<file path="config.mk">
export PLATFORM = asap7
export DESIGN_NAME = uart_rx_core
export DESIGN_NICKNAME = d
export VERILOG_FILES = /design/src/rtl/darkriscv_uart_pkg.sv /design/src/rtl/uart_sync2.sv /design/src/rtl/uart_rx_core.sv
export SDC_FILE = /design/constraint.sdc
export NUM_CORES = 1
export LEC_CHECK = 0
export BUFFER_PORTS_ARGS = -buffer_cell BUFx2_ASAP7_75t_R
export CORE_MARGIN = 1
export CORE_UTILIZATION = 40
export CORNER = TC
export CTS_BUF_LIST = BUFx2_ASAP7_75t_R
export DETAILED_ROUTE_END_ITERATION = 7
export PLACE_DENSITY_LB_ADDON = 0.08
export SYNTH_ARGS = -nofsm -noshare
export SYNTH_HDL_FRONTEND = slang
export SYNTH_SLANG_ARGS = --single-unit
</file>
<file path="constraint.sdc">
# times in ps, capacitances in fF
create_clock -name clk -period 290 [get_ports clk]
set_input_delay 72.5 -clock clk [delete_from_list [all_inputs] [get_ports clk]]
set_output_delay 72.5 -clock clk [all_outputs]
set_load 2 [all_outputs]
</file>
<file path="src/rtl/darkriscv_uart_pkg.sv">
// Shared UART definitions for the darkriscv SoC.
// Provides the receiver FSM state type and the common framing constants.
package darkriscv_uart_pkg;

  localparam int UART_DATA_BITS  = 8;
  localparam int UART_DIV_115200 = 278;  // 32 MHz / 115200 baud

  typedef enum logic [2:0] {
    IDLE  = 3'd0,
    START = 3'd1,
    DATA  = 3'd2,
    STOP  = 3'd3,
    BREAK = 3'd4
  } uart_rx_state_t;

endpackage

</file>
<file path="src/rtl/uart_sync2.sv">
// Generic two-flop synchronizer for a single asynchronous input.
// Ports:
//   clk  - destination clock
//   rst  - synchronous, active-high reset; both flops load RST_VAL
//   d    - asynchronous input
//   q    - synchronized output, two clk edges behind d
module uart_sync2 #(
  parameter logic RST_VAL = 1'b1
) (
  input  logic clk,
  input  logic rst,
  input  logic d,
  output logic q
);

  logic meta;

  // NOTE: sequential state is always assigned with <= so every flop samples
  // the pre-edge value of its neighbours; blocking here would collapse the
  // two stages into one.
  always_ff @(posedge clk) begin
    if (rst) begin
      meta <= RST_VAL;
      q    <= RST_VAL;
    end else begin
      meta <= d;
      q    <= meta;
    end
  end

endmodule

</file>
<file path="src/rtl/uart_rx_core.sv">
// 8N1 UART receiver with a one-entry valid/ready holding register.
// Ports:
//   clk       - system clock, rising edge
//   rst       - synchronous, active-high reset
//   rx        - asynchronous serial input, idle high
//   data      - received byte, stable while valid is high
//   valid     - holding register full
//   ready     - consumer takes data on a cycle with valid && ready
//   frame_err - one-cycle pulse when the stop bit is sampled low
//   overrun   - one-cycle pulse when a byte is dropped because the holding
//               register was full and not being accepted
//   busy      - receiver FSM is not idle
module uart_rx_core
  import darkriscv_uart_pkg::*;
#(
  parameter int DIV = UART_DIV_115200,
  parameter int CW  = $clog2(DIV)
) (
  input  logic       clk,
  input  logic       rst,
  input  logic       rx,
  output logic [7:0] data,
  output logic       valid,
  input  logic       ready,
  output logic       frame_err,
  output logic       overrun,
  output logic       busy
);

  localparam logic [CW-1:0] HALF_RELOAD = CW'(DIV / 2 - 1);
  localparam logic [CW-1:0] FULL_RELOAD = CW'(DIV - 1);

  logic                          rx_s;
  uart_rx_state_t                state;
  logic [CW-1:0]                 timer;
  logic [2:0]                    idx;
  logic [UART_DATA_BITS-1:0]     shift;
  logic                          timer_zero;
  logic                          byte_done;

  uart_sync2 #(
    .RST_VAL(1'b1)
  ) u_sync (
    .clk (clk),
    .rst (rst),
    .d   (rx),
    .q   (rx_s)
  );

  assign timer_zero = (timer == '0);
  // A good stop bit completes the byte; IDLE is re-entered mid stop bit so
  // the next start edge is caught even with back-to-back frames.
  assign byte_done  = (state == STOP) && timer_zero && rx_s;
  assign busy       = (state != IDLE);

  always_ff @(posedge clk) begin
    if (rst) begin
      state     <= IDLE;
      timer     <= '0;
      idx       <= '0;
      // NOTE: the shift register is reset as well; it is a handful of flops,
      // not a RAM, and a known value keeps simulation free of X.
      shift     <= '0;
      data      <= '0;
      valid     <= 1'b0;
      frame_err <= 1'b0;
      overrun   <= 1'b0;
    end else begin
      frame_err <= 1'b0;
      overrun   <= 1'b0;

      case (state)
        IDLE: begin
          if (!rx_s) begin
            state <= START;
            timer <= HALF_RELOAD;
          end
        end

        START: begin
          if (timer_zero) begin
            if (rx_s) begin
              // Line went back high before mid start bit: treat as glitch.
              state <= IDLE;
            end else begin
              state <= DATA;
              timer <= FULL_RELOAD;
              idx   <= '0;
            end
          end else begin
            timer <= timer - 1'b1;
          end
        end

        DATA: begin
          if (timer_zero) begin
            shift <= {rx_s, shift[UART_DATA_BITS-1:1]};  // LSB first
            timer <= FULL_RELOAD;
            idx   <= idx + 3'd1;
            if (idx == 3'd7) begin
              state <= STOP;
            end
          end else begin
            timer <= timer - 1'b1;
          end
        end

        STOP: begin
          if (timer_zero) begin
            if (rx_s) begin
              state <= IDLE;
            end else begin
              frame_err <= 1'b1;
              state     <= BREAK;
            end
          end else begin
            timer <= timer - 1'b1;
          end
        end

        BREAK: begin
          // Hold here until the line recovers so a long break flags once.
          if (rx_s) begin
            state <= IDLE;
          end
        end

        default: state <= IDLE;
      endcase

      // Holding register: a same-cycle accept frees the slot for the new byte.
      if (byte_done) begin
        if (!valid || ready) begin
          data  <= shift;
          valid <= 1'b1;
        end else begin
          overrun <= 1'b1;
        end
      end else if (valid && ready) begin
        valid <= 1'b0;
      end
    end
  end

endmodule

</file>
Word level (Yosys, flattened, before mapping)
Cells that the tools add are included.
- bitwise logic cells: 3
- reductions and logical operators: 19
- equality and inequality tests: 15
- $add $sub $neg: 2
- muxes and demuxes: 24
- operators by type and width (kind ; count):
    2-to-1 mux 9 bit ; 5
    one-hot mux 9 bit (4 select lines) ; 1
    2-to-1 mux 3 bit ; 10
    one-hot mux 3 bit (5 select lines) ; 1
    != test 2 bit (second input constant) ; 7
    zero test 9 bit ; 1
    subtractor 9 x 1 -> 9 bit (second input constant) ; 1
    AND reduction 4 bit ; 2
    == test 3 x 2 -> 1 bit (second input constant) ; 2
    == test 3 bit (second input constant) ; 2
    one-hot mux 3 bit (2 select lines) ; 1
    AND reduction 2 bit ; 3
    AND reduction 6 bit ; 1
    2-to-1 mux 1 bit ; 5
    != test 2 x 1 -> 1 bit (second input constant) ; 2
    nonzero test 2 bit ; 2
    nonzero test 4 bit ; 1
    adder 3 x 1 -> 3 bit (second input constant) ; 1
    == test 3 x 1 -> 1 bit (second input constant) ; 1
    logical AND 1 bit ; 3
    zero test 3 bit ; 1
    != test 3 bit (second input constant) ; 1
    inverter 1 bit ; 3
    nonzero test 3 bit ; 1
    5 further kinds ; 5
- word-level logic and storage cells: 73
- input bits: 4
- bits in registers: 36

Logic depth before layout (Yosys ltp)
Gate-level depths: netlist of run 1.
- word-level depth: 5
- mapped depth: 7

Hierarchy
Synthesis of run 1 repeated with hierarchy kept, for this count alone.
- cell total of the unflattened synthesis: 215
- area total of the unflattened synthesis: 27.308 um^2
- by module, submodules not included (module ; cells each ; area an instance (um^2) ; times used):
    uart_rx_core ; 209 ; 26.302 ; 1
    uart_sync2 ; 6 ; 1.006 ; 1

Worst setup path before layout of run 1
Ideal clock, no wire load.
- path kind: reg2reg
- start: register timer[3]
- end: register data[0]
- cell stages (with the launch flop): 7
- library setup time: 20.7 ps
- setup slack: 27.5 ps
- arrival: 241.7 ps
- required time: 269.3 ps
- cell sequence: DFFHQNx1 > AND5x2 > AND2x4 > NAND2x2 > OR5x1 > BUFx6f > OAI21x1
- cells in the longest elaborated chain, start to end: 4
- RTL lines (element ; RTL line ; source):
    start: declaration ; uart_rx_core.sv:35 ; logic [CW-1:0] timer;
    start signal: assignment ; uart_rx_core.sv:91 ; timer <= timer - 1'b1;
    start signal: assignment ; uart_rx_core.sv:104 ; timer <= timer - 1'b1;
    start signal: assignment ; uart_rx_core.sv:117 ; timer <= timer - 1'b1;
    zero test 9 bit ; uart_rx_core.sv:50 ; assign timer_zero = (timer == '0);
    logical AND 1 bit (2 in a row) ; uart_rx_core.sv:53 ; assign byte_done = (state == STOP) && timer_zero && rx_s;
    AND reduction 2 bit (no source line) ; n/a ;
    end signal: assignment ; uart_rx_core.sv:134 ; data <= shift;
    end: declaration ; uart_rx_core.sv:22 ; output logic [7:0] data,
No other way between the ends.
A chain may end at the register's enable or synchronous reset.

Worst setup path after layout of run 1
- start: register state[1]
- end: output busy
- cells in the longest elaborated chain, start to end: 1
- RTL lines (element ; RTL line ; source):
    start: declaration ; uart_rx_core.sv:34 ; uart_rx_state_t state;
    start signal: assignment ; uart_rx_core.sv:58 ; state <= IDLE;
    start signal: assignment ; uart_rx_core.sv:75 ; state <= START;
    start signal: assignment ; uart_rx_core.sv:84 ; state <= IDLE;
    nonzero test 3 bit ; uart_rx_core.sv:54 ; assign busy = (state != IDLE);
    end: declaration ; uart_rx_core.sv:27 ; output logic busy
No other way between the ends.

==> results of run 1 <==
[placed cells by master, fill, tap and decap left out, drive strengths merged, types with 2 or more instances in the layout]
cell / count
AND2: 3
AND3: 12
AND4: 4
AND5: 3
AO21: 16
AO22: 2
AO32: 2
AOI21: 5
AOI211: 2
AOI221: 5
BUF: 37
DFFHQN: 36
INV: 35
NAND2: 11
NOR2: 6
OA21: 4
OA211: 11
OAI21: 9
OR2: 11
OR3: 15
[flip-flops by register name, indices dropped and copies added (netlist names)]
name,count
timer,9
data,8
shift,8
idx,3
state,3
frame_err,1
overrun,1
u_sync.meta,1
u_sync.q,1
valid,1
[metal layers]
layer,wire (um),vias up
M3,244,70
M1,-,770
M7,0,-
M4,33,12
M6,0,0
M5,11,0
M2,186,1014
[per-stage QoR]
step	power (mW)	area (sq um)
floorplan	0.474	26.3
detailed placement	0.514	29.3
global route	0.619	30.4
finish	0.598	30.4
global placement	0.513	29.3
CTS	0.580	29.8
[where the power goes]
part / internal [mW] / switching, mW
sequential: 0.186 / 0.0208
clock: 0.0203 / 0.0503
combinational: 0.140 / 0.181
[how the worst max path moves through the flow]
stage / depth (start not counted) / endpoint
CTS: 3 / busy
finish: 3 / busy
global placement: 6 / data[1]
floorplan: 6 / data[0]
global route: 3 / busy
detailed placement: 6 / data[1]
[logic make-up after synthesis]
family | after synthesis | synth area share (%)
DFF | 36 | 39.9
buffers and inverters | 42 | 8.53
xor gates and xnor gates | 1 | 0.609
AOI/OAI and AO/OA | 58 | 26.2
and+or+nand+nor | 68 | 24.8
[repair_timing]
action                                  CTS  global route
endpoints found under the setup margin    1             5
resized for setup                         1             1
hold endpoints to repair                  0             0
setup buffers                             0             6
gates cloned                              0             0
[critical path, stage by stage, from the launching register on]
cell      delay [ps]
DFFHQNx2          80
AND2x2            39
NAND2x1           14
BUFx2             22
[final cells by class]
type / instances / area, sq um / share of cell area, %
inverters: 32 / 1.40 / 4.61
clock inverters: 3 / 0.175 / 0.576
flip-flops and latches: 36 / 10.5 / 34.7
multi-input cells: 127 / 13.6 / 44.7
clock buffers: 5 / 0.365 / 1.20
repair buffers: 32 / 2.64 / 8.69
well taps: 58 / 1.69 / 5.57
==> results.cfg, run 1 <==
[yosys]
yosys_warnings = 1
syn_inst = 205
yosys-top-cells-area = DFFHQNx1, AO21x1, INVx1, OR3x1, OA211x2
synth_area_sq_um = 26.3
synth_common_cells = DFFHQNx1, INVx1, AO21x1, OR3x1, AND3x1
syn_nets = 209
synth_top_area_share_pct = 39.9
synthArstFlopShare_pct = 0
yosys_register_bits = 36
synth.avg_cell_area_sq_um = 0.128
ys.flop_type = DFFHQNx1
yosys.cell_types.count = 32
ys_seq_area_share_pct = 39.9
yosysTopAreaCell = DFFHQNx1
yosysMostFrequentCell = DFFHQNx1

[hold_path]
hold_depth = 2
worstHoldPathType = primary input to register
whs_endpoint = u_sync.meta
hold_start = rx

[grt]
overflow = 0
use_m3_pct = 12.4
m4_usage_pct = 2.07
grtUsagem2_pct = 13.0
grt_first_pass_wirelength_um = 791
grt_most_used_layer = M2
grt_pass1_vias = 1760
grt_start_max_net_pins = 24
grt_usage_pct = 6.01

[setup_path]
crit-reg2reg-launch = timer[0]
path_class = register to output port
rr_worst_depth = 6
crit_required_ps = 218
worstReg2RegEnd = data[1]
arrival_ps = 208
path_max_fanout = 7
crit_path_start_kind = register
r2r_slack_ps = 13
cp-end-kind = output port
critPathLaunch = state[1]

[timing]
fin_ws_ps = 9.64
tns_ps = 0
worst_pin_slew_ps = 74.3
hold_viol = 0
timing.hold.ws_ps = 37.3
max_freq_ghz = 3.57
slew_headroom_pct = 76.8
rsz0062_at_grt = no
maxSlewViolCount = 0
setup_viol = 0
min_period_over_period_pct = 96.7
fin_crit_ps = 280
skew_ps = 4.35

[clock_tree]
clock_sink_count = 36
numCtsBuffers = 5
cts_tree = built
clock_latency_ps = 53
clk_pin_slew_worst_paths_ps = 34
h-tree-depth = 2
holdBufCountCts = 0
cts.path.max_buffers = 2
cts_root_buf = BUFx2

[die]
num_io_pins = 16
core_area_sq_um = 63.0
start_util_pct = 41.8
die_w_um = 10.1
dieArea_sq_um = 102
num_rows = 29
chipHeight_um = 10.1

[placement]
port_buffers = 15
pre_cts_slack_ps = 11.6
place_congestion = 0.512
dp_hpwl_um = 352
dp_cells = 279

[route]
vias = 1866
via_per_inst = 6.37
route.detailed.drc = 0
wl_per_cell_um = 1.62
wirelength_um = 476
antenna_left = 0
drt-pass1-iter-count = 2
drt-initial-drc-count = 57

[layout]
syn_to_final_growth_pct = 15.4
nets = 238
antenna-diode-count = 0
fillers = 322
drive_above_1_share_pct = 32.3
fin_util_pct = 48.2
final_cells = 293

[flow_run]
maxCapViolations = 0

[pwr]
pwr_density_cell_nw_per_um2 = 19700
vdd_ir_drop_max_mv = 5.65
power_leakage_nw = 27.7

[run_status]
status = finished, final reports clean
No activity file was read; power rests on OpenSTA's default activity.
==> run 2: changes to the inputs <==
- ABC_AREA: not set -> 1
==> run 2 against run 1 <==
Compared with the run above: clock power rose by 4.0%; clock skew rose by 0.10 ps; critical path depth rose by 1; combinational power fell by 3%; sequential cell count did not move; via count fell by 11%; power fell by 2.8%; clock-buffer cell count rose by 1; critical endpoint unchanged; largest cell class unchanged.
==> results.cfg, run 2 <==
[run_status]
status = finished, final reports clean

[yosys]
synthArstFlopShare_pct = 0
yosys_register_bits = 36
syn_inst = 228
synth_top_area_share_pct = 36.9
yosys-top-cells-area = DFFHQNx1, OAI21x1, AOI21x1, NAND2x1, INVx1
ys_seq_area_share_pct = 36.9
syn_nets = 232
ys.flop_type = DFFHQNx1
synth_common_cells = INVx1, DFFHQNx1, OAI21x1, AOI21x1, NAND2x1
yosysTopAreaCell = DFFHQNx1
yosysMostFrequentCell = INVx1
synth_area_sq_um = 28.4
yosys.cell_types.count = 24
synth.avg_cell_area_sq_um = 0.125
yosys_warnings = 1

[clock_tree]
cts.repair.resized = 0
holdBufCountCts = 0
cts_tree = built
clock_latency_ps = 52
numCtsBuffers = 5
clock_sink_count = 36
postCtsSetupBuffers = 0
clk_pin_slew_worst_paths_ps = 34
cts.path.max_buffers = 2
cts_root_buf = BUFx2
h-tree-depth = 2

[flow_run]
maxCapViolations = 0

[setup_path]
crit_family = flip-flops
crit_chain = BUFx3 -> AND2x2 -> NAND2x1 -> BUFx2
path_max_fanout = 6
crit_required_ps = 218
arrival_ps = 207
crit-reg2reg-launch = timer[5]
slowest_stage = DFFHQNx1
max_stage_delay_ps = 61
r2r_slack_ps = 17
cp-end-kind = output port
worstReg2RegEnd = shift[4]
critPathLaunch = state[2]
path_buf_inv = 2
path_class = register to output port
endpoint = busy
crit_path_start_kind = register
rr_worst_depth = 7
cp.depth = 4

[route]
dr_wl_m4_um = 24
antenna_left = 0
drt-pass1-iter-count = 2
drt-m2-wl_um = 188
via_per_inst = 5.33
wl_per_cell_um = 1.32
route.detailed.drc = 0
dr_wl_m3_um = 188
drt-initial-drc-count = 32
vias = 1668
wirelength_um = 412

[die]
dieArea_sq_um = 109
chipHeight_um = 10.4
start_util_pct = 41.9
num_io_pins = 16
die_w_um = 10.4
num_rows = 30
core_area_sq_um = 67.8

[layout]
largest_reg_flops = 9
most-common-layout-cells = INVx1, DFFHQNx1, OAI21x1, AOI21x1, NAND2x1
final_cells = 313
reg_top3 = timer x9, data x8, shift x8
fin_util_pct = 46.9
nets = 256
final_common_cell = INVx1
syn_to_final_growth_pct = 11.8
top_register = timer
fin_area_sq_um = 31.8
drive_above_1_share_pct = 25.3
antenna-diode-count = 0

[timing]
timing.hold.ws_ps = 37.6
min_period_over_period_pct = 96.2
skew_ps = 4.46
max_freq_ghz = 3.58
fin_ws_ps = 10.9
worst_pin_slew_ps = 93.7
slew_headroom_pct = 70.7
hold_viol = 0
maxSlewViolCount = 0
rsz0062_at_grt = no
setup_viol = 0
fin_crit_ps = 279
tns_ps = 0

[pwr]
power_leakage_nw = 26.6
vdd_ir_drop_max_mv = 4.66
power_uw = 581
pwr_density_cell_nw_per_um2 = 18300

[placement]
dp_hpwl_um = 312
dp_cells = 305
place_area_sq_um = 31.2
place_congestion = 0.517
pre_cts_slack_ps = 20.9
port_buffers = 15

[grt]
overflow = 0
grt_pass1_vias = 1578
grt_first_pass_wirelength_um = 701
grt_start_max_net_pins = 18
grt_usage_pct = 5.00

[hold_path]
worstHoldPathType = primary input to register
[run 2: routing by layer]
metal	share of wire [%]	global-route usage, %
M3	46	9.40
M5	2.4	1.61
M2	46	11.5
M7	0	0
M6	0	0
M4	5.8	1.96
[run 2: final cells by class]
class | count | area (sq um)
clock buffer | 6 | 0.437
clock inverter | 2 | 0.131
fill | 368 | 36.0
inverter | 44 | 1.92
multi-input combinational | 142 | 15.3
sequential | 36 | 10.5
tap | 60 | 1.75
timing repair buffer | 23 | 1.79
[run 2: logic make-up after synthesis]
kind of cell | after synthesis | share of synthesized area, %
xor gates and xnor gates | 5 | 2.82
AOI/OAI and AO/OA | 59 | 23.6
DFF | 36 | 36.9
buffers and inverters | 50 | 9.38
and+or+nand+nor | 78 | 27.2
[run 2: worst min path at each step]
stage / endpoint / from / slack, ps / cells past startpoint
2_1_floorplan: u_sync.q / u_sync.meta / 46 / 1
3_3_place_gp: u_sync.q / u_sync.meta / 48 / 1
3_5_place_dp: u_sync.q / u_sync.meta / 47 / 1
4_1_cts: u_sync.meta / rx / 35 / 2
5_1_grt: u_sync.meta / rx / 33 / 2
6_report: u_sync.meta / rx / 38 / 2
[run 2: power breakdown]
part	leakage, nW	internal, mW	total [mW]	switching (mW)
logic	18.2	0.118	0.312	0.194
registers	7.92	0.178	0.196	0.0180
clock network	0.537	0.0233	0.0733	0.0500
total	26.6	0.319	0.581	0.262
==> run 3: changes to the inputs <==
- RECOVER_POWER: not set -> 25
==> run 3 against run 2 <==
Compared with the run above: global-route usage stayed put; clock power about the same; final cell count stayed put; clock skew hardly changed; combinational power hardly changed; non-clock buffer count did not move; register-to-register slack about the same; clock-buffer cell count did not move; sequential share of layout area about the same; first-iteration DRC count did not move; die area unchanged; critical path type unchanged; largest power group unchanged.
==> results.cfg, run 3 (synthesis gave the netlist of run 2 again) <==
[grt]
grt_first_pass_wirelength_um = 701
overflow = 0
grt_pass1_vias = 1578
grt_start_max_net_pins = 18
grt_usage_pct = 5.00

[pwr]
pwr-share-comb_pct = 53.7
vdd_ir_drop_max_mv = 4.66
clockPowerShare_pct = 12.6
seq_power_share_pct = 33.7
pwr_density_cell_nw_per_um2 = 18300
switchingPower_uw = 262
power_uw = 581
intPower_uw = 319
p_sw_share_pct = 45.1
power_leakage_nw = 26.6

[route]
route.detailed.drc = 0
drt-initial-drc-count = 32
via_per_inst = 5.33
wl_per_cell_um = 1.32
drt-pass1-iter-count = 2
wirelength_um = 412
vias = 1668
antenna_left = 0

[layout]
top_register = timer
largest_reg_flops = 9
final_common_cell = INVx1
fin_area_sq_um = 31.8
most-common-layout-cells = INVx1, DFFHQNx1, OAI21x1, AOI21x1
drive_above_1_share_pct = 25.3
register_area_sq_um = 10.5
syn_to_final_growth_pct = 11.7
fillers = 368
multi_input_area_sq_um = 15.3
nets = 256
reg_top3 = timer x9, data x8, shift x8
antenna-diode-count = 0

[die]
dieArea_sq_um = 109
num_io_pins = 16
num_rows = 30
chipHeight_um = 10.4
die_w_um = 10.4
start_util_pct = 41.9
core_area_sq_um = 67.8

[flow_run]
maxCapViolations = 0

[setup_path]
slowest_stage = DFFHQNx1
path_buf_inv = 2
crit_path_start_kind = register
path_max_fanout = 6
crit_family = flip-flops
crit_required_ps = 218
max_stage_delay_ps = 61
rr_worst_depth = 7
cp.depth = 4
arrival_ps = 207
cp-end-kind = output port
crit_chain = BUFx3 -> AND2x2 -> NAND2x1 -> BUFx2
path_class = register to output port

[timing]
tns_ps = 0
slew_headroom_pct = 70.7
skew_ps = 4.45
rsz0062_at_grt = no
min_period_over_period_pct = 96.2
timing.hold.ws_ps = 37.6
hold_viol = 0
max_freq_ghz = 3.58
fin_crit_ps = 279
fin_ws_ps = 10.9
worst_pin_slew_ps = 93.7
setup_viol = 0
maxSlewViolCount = 0

[clock_tree]
clk_pin_slew_worst_paths_ps = 34
numCtsBuffers = 5
cts.repair.resized = 0
h-tree-depth = 2
cts_root_buf = BUFx2
postCtsSetupBuffers = 0
cts_tree = built
clock_latency_ps = 52
clock_sink_count = 36
holdBufCountCts = 0
cts.path.max_buffers = 2

[placement]
place_area_sq_um = 31.2
pre_cts_slack_ps = 20.9
place_congestion = 0.517
dp_hpwl_um = 312
port_buffers = 15

[hold_path]
worstHoldPathType = primary input to register
hold_depth = 2

[run_status]
status = finished, final reports clean
## run 3: cell types whose count changed in the layout (fill, tap and decap cells not counted)
cell	previous run	this run
BUFx2	21	23
BUFx3	8	6
## run 3: final cells by class
class | instances | area share (%)
repair buffers | 23 | 5.55
clock inverters | 2 | 0.413
clock buffers | 6 | 1.38
multi-input cells | 142 | 48.0
well taps | 60 | 5.51
inverters | 44 | 6.06
flip-flops and latches | 36 | 33.0
## run 3: path summary, 6_finish.rpt
kind | start | end | slack [ps]
max | state[2] | busy | 11
min | rx | u_sync.meta | 38
max reg2reg | timer[5] | shift[4] | 17
min reg2reg | u_sync.meta | u_sync.q | 46
## run 3: power groups by stage
stage | clock network, mW | registers, mW | logic, mW
6_report | 0.0733 | 0.196 | 0.312
3_5_place_dp | 0 | 0.203 | 0.312
5_1_grt | 0.0796 | 0.197 | 0.328
2_1_floorplan | 0 | 0.204 | 0.273
3_3_place_gp | 0 | 0.203 | 0.312
4_1_cts | 0.0758 | 0.196 | 0.314
## run 3: stage by stage
stage                     cells  util, %
final                       313     46.9
after global routing        313     46.9
after CTS                   313     46.9
after detailed placement    305     46.1
after global placement      305     46.1
after floorplan             228        -
## run 3: per-layer routing
| metal | GRT usage [%] | vias to the layer above | wire length (um) |
|---|---|---|---|
| M1 | - | 751 | - |
| M7 | 0 | - | 0 |
| M6 | 0 | 0 | 0 |
| M5 | 1.61 | 0 | 10 |
| M2 | 11.5 | 868 | 188 |
| M4 | 1.96 | 12 | 24 |
| M3 | 9.40 | 37 | 188 |
